--- config.mk ---
export PLATFORM = asap7
export DESIGN_NAME = delay_arb_ctrl
export DESIGN_NICKNAME = d
export VERILOG_FILES = /design/src/rtl/delay_arb_ctrl.sv
export SDC_FILE = /design/constraint.sdc
export NUM_CORES = 1
export LEC_CHECK = 0
export ABC_CLOCK_PERIOD_IN_PS = 790
export BUFFER_PORTS_ARGS = -buffer_cell BUFx2_ASAP7_75t_R
export CAP_MARGIN = 10
export CORE_MARGIN = 2
export CORE_UTILIZATION = 47
export CORNER = TC
export CTS_CLUSTER_DIAMETER = 50
export DETAILED_ROUTE_END_ITERATION = 8
export GPL_TIMING_DRIVEN = 0
export PLACE_DENSITY_LB_ADDON = 0.15
export SETUP_SLACK_MARGIN = 20.0
export SLEW_MARGIN = 0
export SYNTH_ARGS = -nofsm -noshare
export SYNTH_HDL_FRONTEND = slang
export SYNTH_SLANG_ARGS = --single-unit
--- constraint.sdc ---
# times in ps, capacitances in fF
create_clock -name clk -period 790 [get_ports clk]
set_clock_uncertainty 10 [all_clocks]
set_input_delay 39.5 -clock clk [delete_from_list [all_inputs] [get_ports clk]]
set_output_delay 39.5 -clock clk [all_outputs]
set_load 2 [all_outputs]
--- src/rtl/delay_arb_ctrl.sv ---
`default_nettype none
// ============================================================================
// Module   : delay_arb_ctrl
// Purpose  : Round-robin arbiter that lets NREQ 4-phase bundled-data
//            requesters share one matched-delay resource. The winner's data
//            is registered onto data_out, the downstream request is raised
//            after a counted delay, and the 4-phase handshake is relayed
//            back to the winning requester.
// Ports    : clk       - single clock, rising edge
//            rst       - synchronous active-high reset
//            req_in    - per-requester 4-phase request            [NREQ]
//            data_in   - bundled data, slice k for requester k    [NREQ*WIDTH]
//            ack_in    - per-requester 4-phase acknowledge        [NREQ]
//            req_out   - downstream request after matched delay
//            data_out  - registered data of the granted requester [WIDTH]
//            ack_out   - downstream acknowledge
//            grant     - one-hot owner, zero when idle            [NREQ]
//            delay_cfg - per-transaction delay (only with DELAY_PROG_EN)
// Options  : DELAY_PROG_EN - when defined, adds delay_cfg, sampled at grant;
//                            0 is treated as 1.
// Revision : 1.0 - initial release
// ============================================================================
module delay_arb_ctrl #(
    parameter int NREQ  = 2,
    parameter int WIDTH = 8,
    parameter int DELAY = 4,
    parameter int CW    = 8
) (
    input  logic                  clk,
    input  logic                  rst,
    input  logic [NREQ-1:0]       req_in,
    input  logic [NREQ*WIDTH-1:0] data_in,
    output logic [NREQ-1:0]       ack_in,
    output logic                  req_out,
    output logic [WIDTH-1:0]      data_out,
    input  logic                  ack_out,
`ifdef DELAY_PROG_EN
    input  logic [CW-1:0]         delay_cfg,
`endif
    output logic [NREQ-1:0]       grant
);

    localparam int PW = (NREQ > 1) ? $clog2(NREQ) : 1;

    typedef enum logic [2:0] {
        S_IDLE  = 3'd0,
        S_DELAY = 3'd1,
        S_OUT   = 3'd2,
        S_ACK   = 3'd3,
        S_RTZ   = 3'd4
    } state_t;

    state_t            state_q, state_d;
    logic [CW-1:0]     cnt_q, cnt_d;
    logic [PW-1:0]     ptr_q, ptr_d;
    logic [NREQ-1:0]   grant_q, grant_d;
    logic [WIDTH-1:0]  data_q, data_d;
    logic              req_out_q, req_out_d;

    logic [NREQ-1:0]   w_elig;
    logic [NREQ-1:0]   w_upper;
    logic [PW-1:0]     w_win_idx;
    logic              w_win_vld;
    logic [CW-1:0]     w_load_val;

    // Only IDLE looks at eligibility, and ack_in is zero there, but keeping
    // the mask makes the intent explicit.
    assign w_elig = req_in & ~ack_in;

    // Round-robin: prefer the lowest eligible index at or above the pointer,
    // otherwise wrap around to the lowest eligible index overall.
    always_comb begin
        logic found;
        w_upper   = '0;
        w_win_idx = '0;
        found     = 1'b0;
        for (int i = 0; i < NREQ; i++) begin
            w_upper[i] = w_elig[i] && (i >= int'(ptr_q));
        end
        for (int i = 0; i < NREQ; i++) begin
            if (!found && w_upper[i]) begin
                w_win_idx = PW'(i);
                found     = 1'b1;
            end
        end
        for (int i = 0; i < NREQ; i++) begin
            if (!found && w_elig[i]) begin
                w_win_idx = PW'(i);
                found     = 1'b1;
            end
        end
        w_win_vld = |w_elig;
    end

`ifdef DELAY_PROG_EN
    assign w_load_val = (delay_cfg == '0) ? CW'(1) : delay_cfg;
`else
    assign w_load_val = CW'(DELAY);
`endif

    always_comb begin
        state_d   = state_q;
        cnt_d     = cnt_q;
        ptr_d     = ptr_q;
        grant_d   = grant_q;
        data_d    = data_q;
        req_out_d = 1'b0;

        case (state_q)
            S_IDLE: begin
                if (w_win_vld) begin
                    grant_d = NREQ'(1) << w_win_idx;
                    data_d  = data_in[w_win_idx*WIDTH +: WIDTH];
                    cnt_d   = w_load_val;
                    ptr_d   = (w_win_idx == PW'(NREQ-1)) ? '0 : w_win_idx + 1'b1;
                    state_d = S_DELAY;
                end
            end
            S_DELAY: begin
                // ack_out here is a downstream protocol error and is ignored.
                cnt_d = cnt_q - 1'b1;
                if (cnt_q <= CW'(1)) begin
                    state_d = S_OUT;
                end
            end
            S_OUT: begin
                // req_out is registered, so it becomes visible one cycle after
                // entering OUT; an ack seen before req_out is visible cannot
                // belong to this request and is ignored.
                if (ack_out && req_out_q) begin
                    state_d = S_ACK;
                end else begin
                    req_out_d = 1'b1;
                end
            end
            S_ACK: begin
                if (!(|(req_in & grant_q)) && !ack_out) begin
                    grant_d = '0;
                    state_d = S_RTZ;
                end
            end
            S_RTZ: begin
                state_d = S_IDLE;
            end
            default: begin
                state_d = S_IDLE;
            end
        endcase
    end

    always_ff @(posedge clk) begin
        if (rst) begin
            state_q   <= S_IDLE;
            cnt_q     <= '0;
            ptr_q     <= '0;
            grant_q   <= '0;
            data_q    <= '0;
            req_out_q <= 1'b0;
        end else begin
            state_q   <= state_d;
            cnt_q     <= cnt_d;
            ptr_q     <= ptr_d;
            grant_q   <= grant_d;
            data_q    <= data_d;
            req_out_q <= req_out_d;
        end
    end

    assign ack_in   = (state_q == S_ACK) ? grant_q : '0;
    assign req_out  = req_out_q;
    assign data_out = data_q;
    assign grant    = grant_q;

endmodule
`default_nettype wire

[Yosys cells after proc, flatten, opt, wreduce, memory -nomap -nowiden]
Cells that the tools add are included.
Word-level totals
  input port bits: 21
  word-level logic and storage cells: 63
  bits in registers: 23
Cells by class
  add/sub/neg operators: 2
  shifts and indexed selects: 2
  mux-type cells: 19
  bitwise gates (word level): 4
  equality and inequality tests: 7
  reduce and logical (&&, ||, !) cells: 21
  $lt $le $gt $ge: 2
Operators by type and width (count)
  8-bit case mux with 2 select lines: 1
  16-bit by 5-bit variable part select with 8-bit output: 1
  3-bit two-way mux: 4
  3-bit case mux with 4 select lines: 1
  8-bit by 1-bit <= comparator with 1-bit output (second input constant): 1
  1-bit two-way mux: 8
  8-bit two-way mux: 1
  2-bit != test (second input constant): 4
  8-bit by 1-bit subtractor with 8-bit output (second input constant): 1
  3-bit by 2-bit equality test with 1-bit output (second input constant): 2
  1-bit logical AND: 6
  2-bit two-way mux: 3
  2-bit OR reduction: 3
  1-bit zero test: 5
  2-bit AND: 2
  2-bit case mux with 2 select lines: 1
  2-bit AND reduction: 2
  4-bit AND reduction: 1
  2-bit nonzero test: 2
  3-bit by 1-bit equality test with 1-bit output (second input constant): 1
  3-bit zero test: 1
  3-bit AND reduction: 1
  2-bit inverter: 1
  1-bit by 1-bit left shift with 2-bit output (first input constant): 1
  3 further kinds: 3

[Longest topological paths before layout]
Gate-level depths: netlist (run 1).
  depth in word-level cells: 18
  gate-level depth with buffers: 7
  depth with buffers taken out: 5

[Least setup slack after synthesis (run 1)]
OpenSTA, ideal clock, no wires.
  kind: register to register
  from: register state_q[0]
  to: register ptr_q
  cell stages (with the launch flop): 6
  data required time: 759.9 ps
  setup time: 20.1 ps
  path buffers: 0
  arrival: 238.5 ps
  clock period less this slack: 268.6 ps
  path slack: 521.4 ps
  path through: DFFHQNx1 > INVx1 > AND3x4 > AOI221x1 > NAND2x1 > OA211x2
Between the ends
  cells in the longest elaborated chain, start to end: 17
  elaborated cells on any way between the ends: 22
  classes of those cells: add/sub: 1; eq/ne: 1; mux: 8; bitwise: 2; reduce/logical: 10
RTL lines
  start: declaration: RTL line 53  | state_t state_q, state_d;
  start signal: assignment: RTL line 160  | state_q <= state_d;
  3-bit by 2-bit equality test with 1-bit output: RTL line 169  | assign ack_in = (state_q == S_ACK) ? grant_q : '0;
  2-bit two-way mux: RTL line 169
  2-bit inverter: RTL line 68  | assign w_elig = req_in & ~ack_in;
  2-bit AND: RTL line 68
  1-bit logical AND: RTL line 78  | w_upper[i] = w_elig[i] && (i >= int'(ptr_q));
  1-bit two-way mux: RTL line 81  | if (!found && w_upper[i]) begin
  1-bit zero test: RTL line 81
  1-bit logical AND: RTL line 81
  1-bit two-way mux: RTL line 81
  1-bit zero test: RTL line 87  | if (!found && w_elig[i]) begin
  1-bit logical AND: RTL line 87
  1-bit two-way mux: RTL line 87
  1-bit zero test: RTL line 87
  1-bit logical AND: RTL line 87
  1-bit two-way mux: RTL line 87
  1-bit adder: RTL line 115  | ptr_d = (w_win_idx == PW'(NREQ-1)) ? '0 : w_win_idx + 1'b1;
  1-bit two-way mux: RTL line 115
  end signal: assignment: RTL line 162  | ptr_q <= ptr_d;
  end: declaration: RTL line 55  | logic [PW-1:0] ptr_q, ptr_d;
Several ways; a longest one is shown, not always the timed one.
A chain may end at the register's enable or synchronous reset.

[Worst setup path after layout (run 1)]
Same ends and word-level chain as after synthesis.

==> results of run 1 <==
-- kinds of logic after synthesis --
| family | count (synthesis) | synth area share [%] |
|---|---|---|
| AND/OR/NAND/NOR | 47 | 24.6 |
| AO/OA/AOI/OAI | 46 | 28.1 |
| buffers and inverters | 27 | 8.27 |
| XOR/XNOR | 1 | 0.910 |
| flip-flops | 23 | 38.0 |
-- state kept, by name, summed over array words and instances (netlist names) --
| register | flops |
|---|---|
| grant | 2 |
| req_out | 1 |
| cnt_q | 8 |
| ptr_q | 1 |
| data_out | 8 |
| state_q | 3 |
-- critical path, cell delays in order (launching register included) --
cell and delay [ps]:
DFFHQNx1 80, INVx1 32, AND3x4 37, AOI221x1 57
NAND2x1 36, OA211x2 33
-- routing by layer --
layer	wire length (um)	vias up	GRT usage, %
M2	138	730	8.24
M6	0	0	0
M5	26	0	2.45
M1	-	565	-
M3	174	59	9.42
M4	30	24	2.29
M7	0	-	0
-- per-stage QoR --
step | area, sq um | setup slack [ps]
after floorplan | 17.6 | 521
after global placement | 21.3 | 499
after detailed placement | 21.3 | 495
after CTS | 21.6 | 494
after global routing | 21.6 | 484
final | 21.6 | 496
-- where the power goes --
group / internal, mW / switching (mW) / leakage (nW)
Sequential: 0.0553 / 0.00792 / 5.17
Clock: 0.00519 / 0.0103 / 0.273
Combinational: 0.0446 / 0.0429 / 12.5
Total: 0.105 / 0.0611 / 18.0
-- path summary, 6_finish.rpt --
kind	startpoint	to	slack [ps]	cells past startpoint
max	state_q[0]	ptr_q	496	5
min	rst	cnt_q[4]	10	3
max reg2reg	state_q[0]	ptr_q	496	5
min reg2reg	cnt_q[0]	cnt_q[0]	58	2
-- cell usage in the layout, fill, tap and decap left out --
cell type  synthesis  final
NAND2x1            9      9
INVx1             20     20
OR3x1              5      5
AND3x1             5      5
AO21x1            12     12
AOI22x1            1      1
NOR2x1             5      5
INVx2              1      1
AND4x1             4      4
AO32x1             2      2
AO221x2            1      1
AO221x1            1      1
AND2x2            14     14
DFFHQNx1          23     23
AND5x1             1      1
AOI21x1            6      6
AND3x4             1      1
BUFx3              1      1
AOI221x1           1      1
XNOR2x2            1      1
OR4x1              2      2
OAI21x1            1      1
OA33x2             1      1
OA21x2            19     19
OA211x2            1      1
OR2x2              1      1
BUFx2              4     41
BUFx6f             1      1
-- layout make-up --
| cell class | count | area, sq um |
|---|---|---|
| well taps | 44 | 1.28 |
| clock buffers | 4 | 0.292 |
| plain buffers | 6 | 0.525 |
| flip-flops and latches | 23 | 6.71 |
| repair buffers | 33 | 2.41 |
| multi-input cells | 94 | 9.46 |
| inverters | 21 | 0.933 |
| fillers | 217 | 14.3 |
==> impl_metrics.env, run 1 <==
export IMPL_yosys_area_top_type="DFFHQNx1"
export IMPL_drc=0
export IMPL_n_antenna_cell=0
export IMPL_p_per_area_nw_per_um2=7690
export IMPL_hold_class="input pin to flip-flop"
export IMPL_clock_path_buffers=2
export IMPL_yosysMostFrequentCell="DFFHQNx1"
export IMPL_root_buffer="BUFx2"
export IMPL_rsz0062_at_grt="no"
export IMPL_ys_types=28
export IMPL_start_kind="flip-flop"
export IMPL_critical_path_class="flip-flop to flip-flop"
export IMPL_grt_max_degree=13
export IMPL_yosys_top_cells_count="DFFHQNx1, INVx1, OA21x2"
export IMPL_synth_area_leaders="DFFHQNx1, OA21x2, AND2x2"
export IMPL_synthesis_nets=165
export IMPL_fmax_mhz=3400
export IMPL_end_kind="flip-flop"
export IMPL_power_leakage_nw=18.0
export IMPL_pin_count=34
export IMPL_slew_headroom_pct=67.2
export IMPL_die_x_um=10.1
export IMPL_rows=22
export IMPL_synth_avg_cell_area_sq_um=0.122
export IMPL_cts_buffers=3
export IMPL_seq_area_frac_synth_pct=38.0
export IMPL_avgRoutedWirePerCell_um=1.64
export IMPL_ys_ff_latch=23
export IMPL_dieArea_sq_um=102
export IMPL_grt_usage_pct=4.58
export IMPL_drtIter0Drc=15
export IMPL_dr_pass1_iters=2
export IMPL_cts_sinks=23
export IMPL_min_period_over_period_pct=37.3
export IMPL_maxCapViolations=0
export IMPL_via_count=1378
export IMPL_drive_above_1_share_pct=45.9
export IMPL_cts_max_level=1
export IMPL_ant_nets=0
export IMPL_hold_violations=0
export IMPL_cts_tree="built"
export IMPL_hpwl_um=294
export IMPL_io_buffer_count=33
export IMPL_synthArstFlopShare_pct=0
export IMPL_synthFlopType="DFFHQNx1"
export IMPL_maxSlewViolCount=0
export IMPL_initial_utilization_pct=49.1
export IMPL_core_sq_um=35.9
export IMPL_arrival_ps=325
export IMPL_grt_overflow_total=0
export IMPL_worstMarginPinSlew_ps=105
export IMPL_status="complete, no violations"
export IMPL_cts_setup_buffers=0
export IMPL_dpl_cell_count=221
export IMPL_irDropWorstVdd_uv=1970
export IMPL_syn2layout_area_growth_pct=22.6
export IMPL_viasPerCell=6.12
export IMPL_power_uw=166
export IMPL_timing_final_crit_period_ps=294
export IMPL_hold_buffers=0
export IMPL_final_net_count=203
export IMPL_tns_ps=0
export IMPL_syn_inst=144
export IMPL_fin_hold_ws_ps=10.0
export IMPL_finalSetupViolCount=0
export IMPL_clock_latency_ps=49
export IMPL_final_cell_count_no_fill=225
export IMPL_die_h_um=10.1
export IMPL_cp_max_fo=9
export IMPL_synth_area_sq_um=17.6
export IMPL_ys_warn_count=1
export IMPL_cts_resized=0
export IMPL_utilization_pct=60.1
export IMPL_synth_top_cell_area_share_pct=38.0
export IMPL_cp_required_ps=821
export IMPL_clkTransAtPathRegs_ps=39
export IMPL_wirelength_um=370
export IMPL_routabilityCongestion=0.496
export IMPL_grt_pass1_wl_um=606
export IMPL_grt_pass1_vias=1369
Note: power is estimated with default switching activity, not from simulation.
==> run 2: changes to the inputs <==
--- a/config.mk
+++ b/config.mk
@@ -5,7 +5,7 @@
 export SDC_FILE = /design/constraint.sdc
 export NUM_CORES = 1
 export LEC_CHECK = 0
-export ABC_CLOCK_PERIOD_IN_PS = 790
+export ABC_CLOCK_PERIOD_IN_PS = 260
 export BUFFER_PORTS_ARGS = -buffer_cell BUFx2_ASAP7_75t_R
 export CAP_MARGIN = 10
 export CORE_MARGIN = 2
==> constraint.sdc (replaced) <==
# times in ps, capacitances in fF
create_clock -name clk -period 260 [get_ports clk]
set_clock_uncertainty 10 [all_clocks]
set_input_delay 13 -clock clk [delete_from_list [all_inputs] [get_ports clk]]
set_output_delay 13 -clock clk [all_outputs]
set_load 2 [all_outputs]
==> run 2 against run 1 <==
Power rose to 3.3 times the previous value; utilization rose by 7.8 points; clock power rose to 3.1 times the previous value; global-route usage rose by 0.61 points; critical path type unchanged; largest power group unchanged.
==> impl_metrics.env, run 2 (synthesis results as in run 1) <==
export IMPL_slew_headroom_pct=81.3
export IMPL_pin_count=34
export IMPL_dr_pass1_iters=4
export IMPL_drive_above_1_share_pct=56.6
export IMPL_cts_tree="built"
export IMPL_timing_final_crit_period_ps=251
export IMPL_clockPowerShare_pct=8.5
export IMPL_power_leakage_nw=21.7
export IMPL_routabilityCongestion=0.523
export IMPL_rsz0062_at_grt="yes"
export IMPL_worstMarginPinSlew_ps=60.0
export IMPL_arrival_ps=279
export IMPL_wirelength_um=426
export IMPL_grt_max_degree=13
export IMPL_viasPerCell=6.04
export IMPL_final_common_cell="BUFx2"
export IMPL_root_buffer="BUFx2"
export IMPL_cts_sinks=23
export IMPL_final_cell_count_no_fill=256
export IMPL_tns_ps=0
export IMPL_core_sq_um=35.9
export IMPL_maxSlewViolCount=0
export IMPL_irDropWorstVdd_uv=6120
export IMPL_top_layer_used="M5"
export IMPL_clkTransAtPathRegs_ps=40
export IMPL_power_switching_uw=199
export IMPL_dieArea_sq_um=102
export IMPL_min_period_over_period_pct=96.4
export IMPL_dpl_worst_slack_ps=-23.7
export IMPL_clock_latency_ps=49
export IMPL_hold_class="input pin to flip-flop"
export IMPL_maxCapViolations=0
export IMPL_critical_path_class="flip-flop to flip-flop"
export IMPL_die_x_um=10.1
export IMPL_grt_pass1_wl_um=682
export IMPL_grt_pass1_vias=1641
export IMPL_final_net_count=234
export IMPL_via_count=1546
export IMPL_p_seq_share_pct=34.3
export IMPL_hpwl_um=305
export IMPL_cp_max_fo=6
export IMPL_avgRoutedWirePerCell_um=1.66
export IMPL_drc=0
export IMPL_end_kind="flip-flop"
export IMPL_die_h_um=10.1
export IMPL_wl_m4_um=36
export IMPL_io_buffer_count=33
export IMPL_grt_usage_pct=5.20
export IMPL_setup_ws_ps=9.43
export IMPL_clock_path_buffers=2
export IMPL_switching_share_pct=35.7
export IMPL_cts_max_level=1
export IMPL_utilization_pct=68.0
export IMPL_power_uw=557
export IMPL_cts_buffers=3
export IMPL_p_comb_share_pct=57.2
export IMPL_ant_nets=0
export IMPL_syn2layout_area_growth_pct=38.5
export IMPL_dpl_cell_count=221
export IMPL_hold_violations=0
export IMPL_fmax_mhz=3990
export IMPL_finalSetupViolCount=0
export IMPL_wl_m3_um=224
export IMPL_p_per_area_nw_per_um2=22800
export IMPL_cp_required_ps=289
export IMPL_layout_common_cells="BUFx2, DFFHQNx1, INVx1, OA21x2, AND2x2"
export IMPL_n_antenna_cell=0
export IMPL_initial_utilization_pct=49.1
export IMPL_grt_overflow_total=0
export IMPL_start_kind="flip-flop"
export IMPL_drtIter0Drc=37
export IMPL_drt_m2_wl_um=136
export IMPL_rows=22
export IMPL_internal_power_uw=358
export IMPL_status="complete, no violations"
## run 2: power by group through the flow
stage / Clock [mW] / Sequential (mW) / Combinational, mW
global route: 0.0503 / 0.193 / 0.332
detailed placement: 0 / 0.199 / 0.268
floorplan: 0 / 0.195 / 0.224
global placement: 0 / 0.198 / 0.264
CTS: 0.0473 / 0.190 / 0.308
finish: 0.0473 / 0.191 / 0.318
## run 2: area by class of cell
cell class | instances | area, sq um
Buffer | 6 | 0.642
Clock buffer | 4 | 0.292
Fill cell | 198 | 11.5
Inverter | 21 | 0.948
Multi-Input combinational cell | 94 | 9.61
Sequential cell | 23 | 6.74
Tap cell | 44 | 1.28
Timing Repair Buffer | 64 | 4.91
## run 2: worst max-delay path, stage by stage (launching register included)
cell and delay (ps):
DFFHQNx1 60, BUFx6f 23, OR4x1 47, AOI221x1 33
BUFx6f 28, AO21x1 18, OA21x2 20
## run 2: worst paths after layout
path | start | to | slack, ps | cells after the start
setup reg to reg | state_q[1] | data_out[1] | 9 | 6
hold / removal | data_in[7] | data_out[7] | 5 | 4
hold reg to reg | cnt_q[7] | cnt_q[7] | 60 | 2
setup / recovery | state_q[1] | data_out[1] | 9 | 6
## run 2: stage by stage
step	hold WS (ps)	cell area, sq um
2_1_floorplan	21.9	17.7
3_3_place_gp	42.6	21.4
3_5_place_dp	44.0	21.4
4_1_cts	5.28	24.1
5_1_grt	3.50	24.4
6_report	5.11	24.4
## run 2: layer usage
layer	up-vias	global-route usage, %
M7	-	0
M4	26	2.54
M3	63	11.8
M6	0	0
M5	0	2.69
M2	830	8.12
M1	627	-
## run 2: timing repair
action | 4_1_cts | 5_1_grt
hold buffers | 19 | 0
setup buffers | 10 | 2
endpoints found under the hold margin | 16 | 0
resized for setup | 4 | 4
pin swaps | 5 | 3
setup endpoints to repair | 20 | 20
gates cloned | 0 | 0
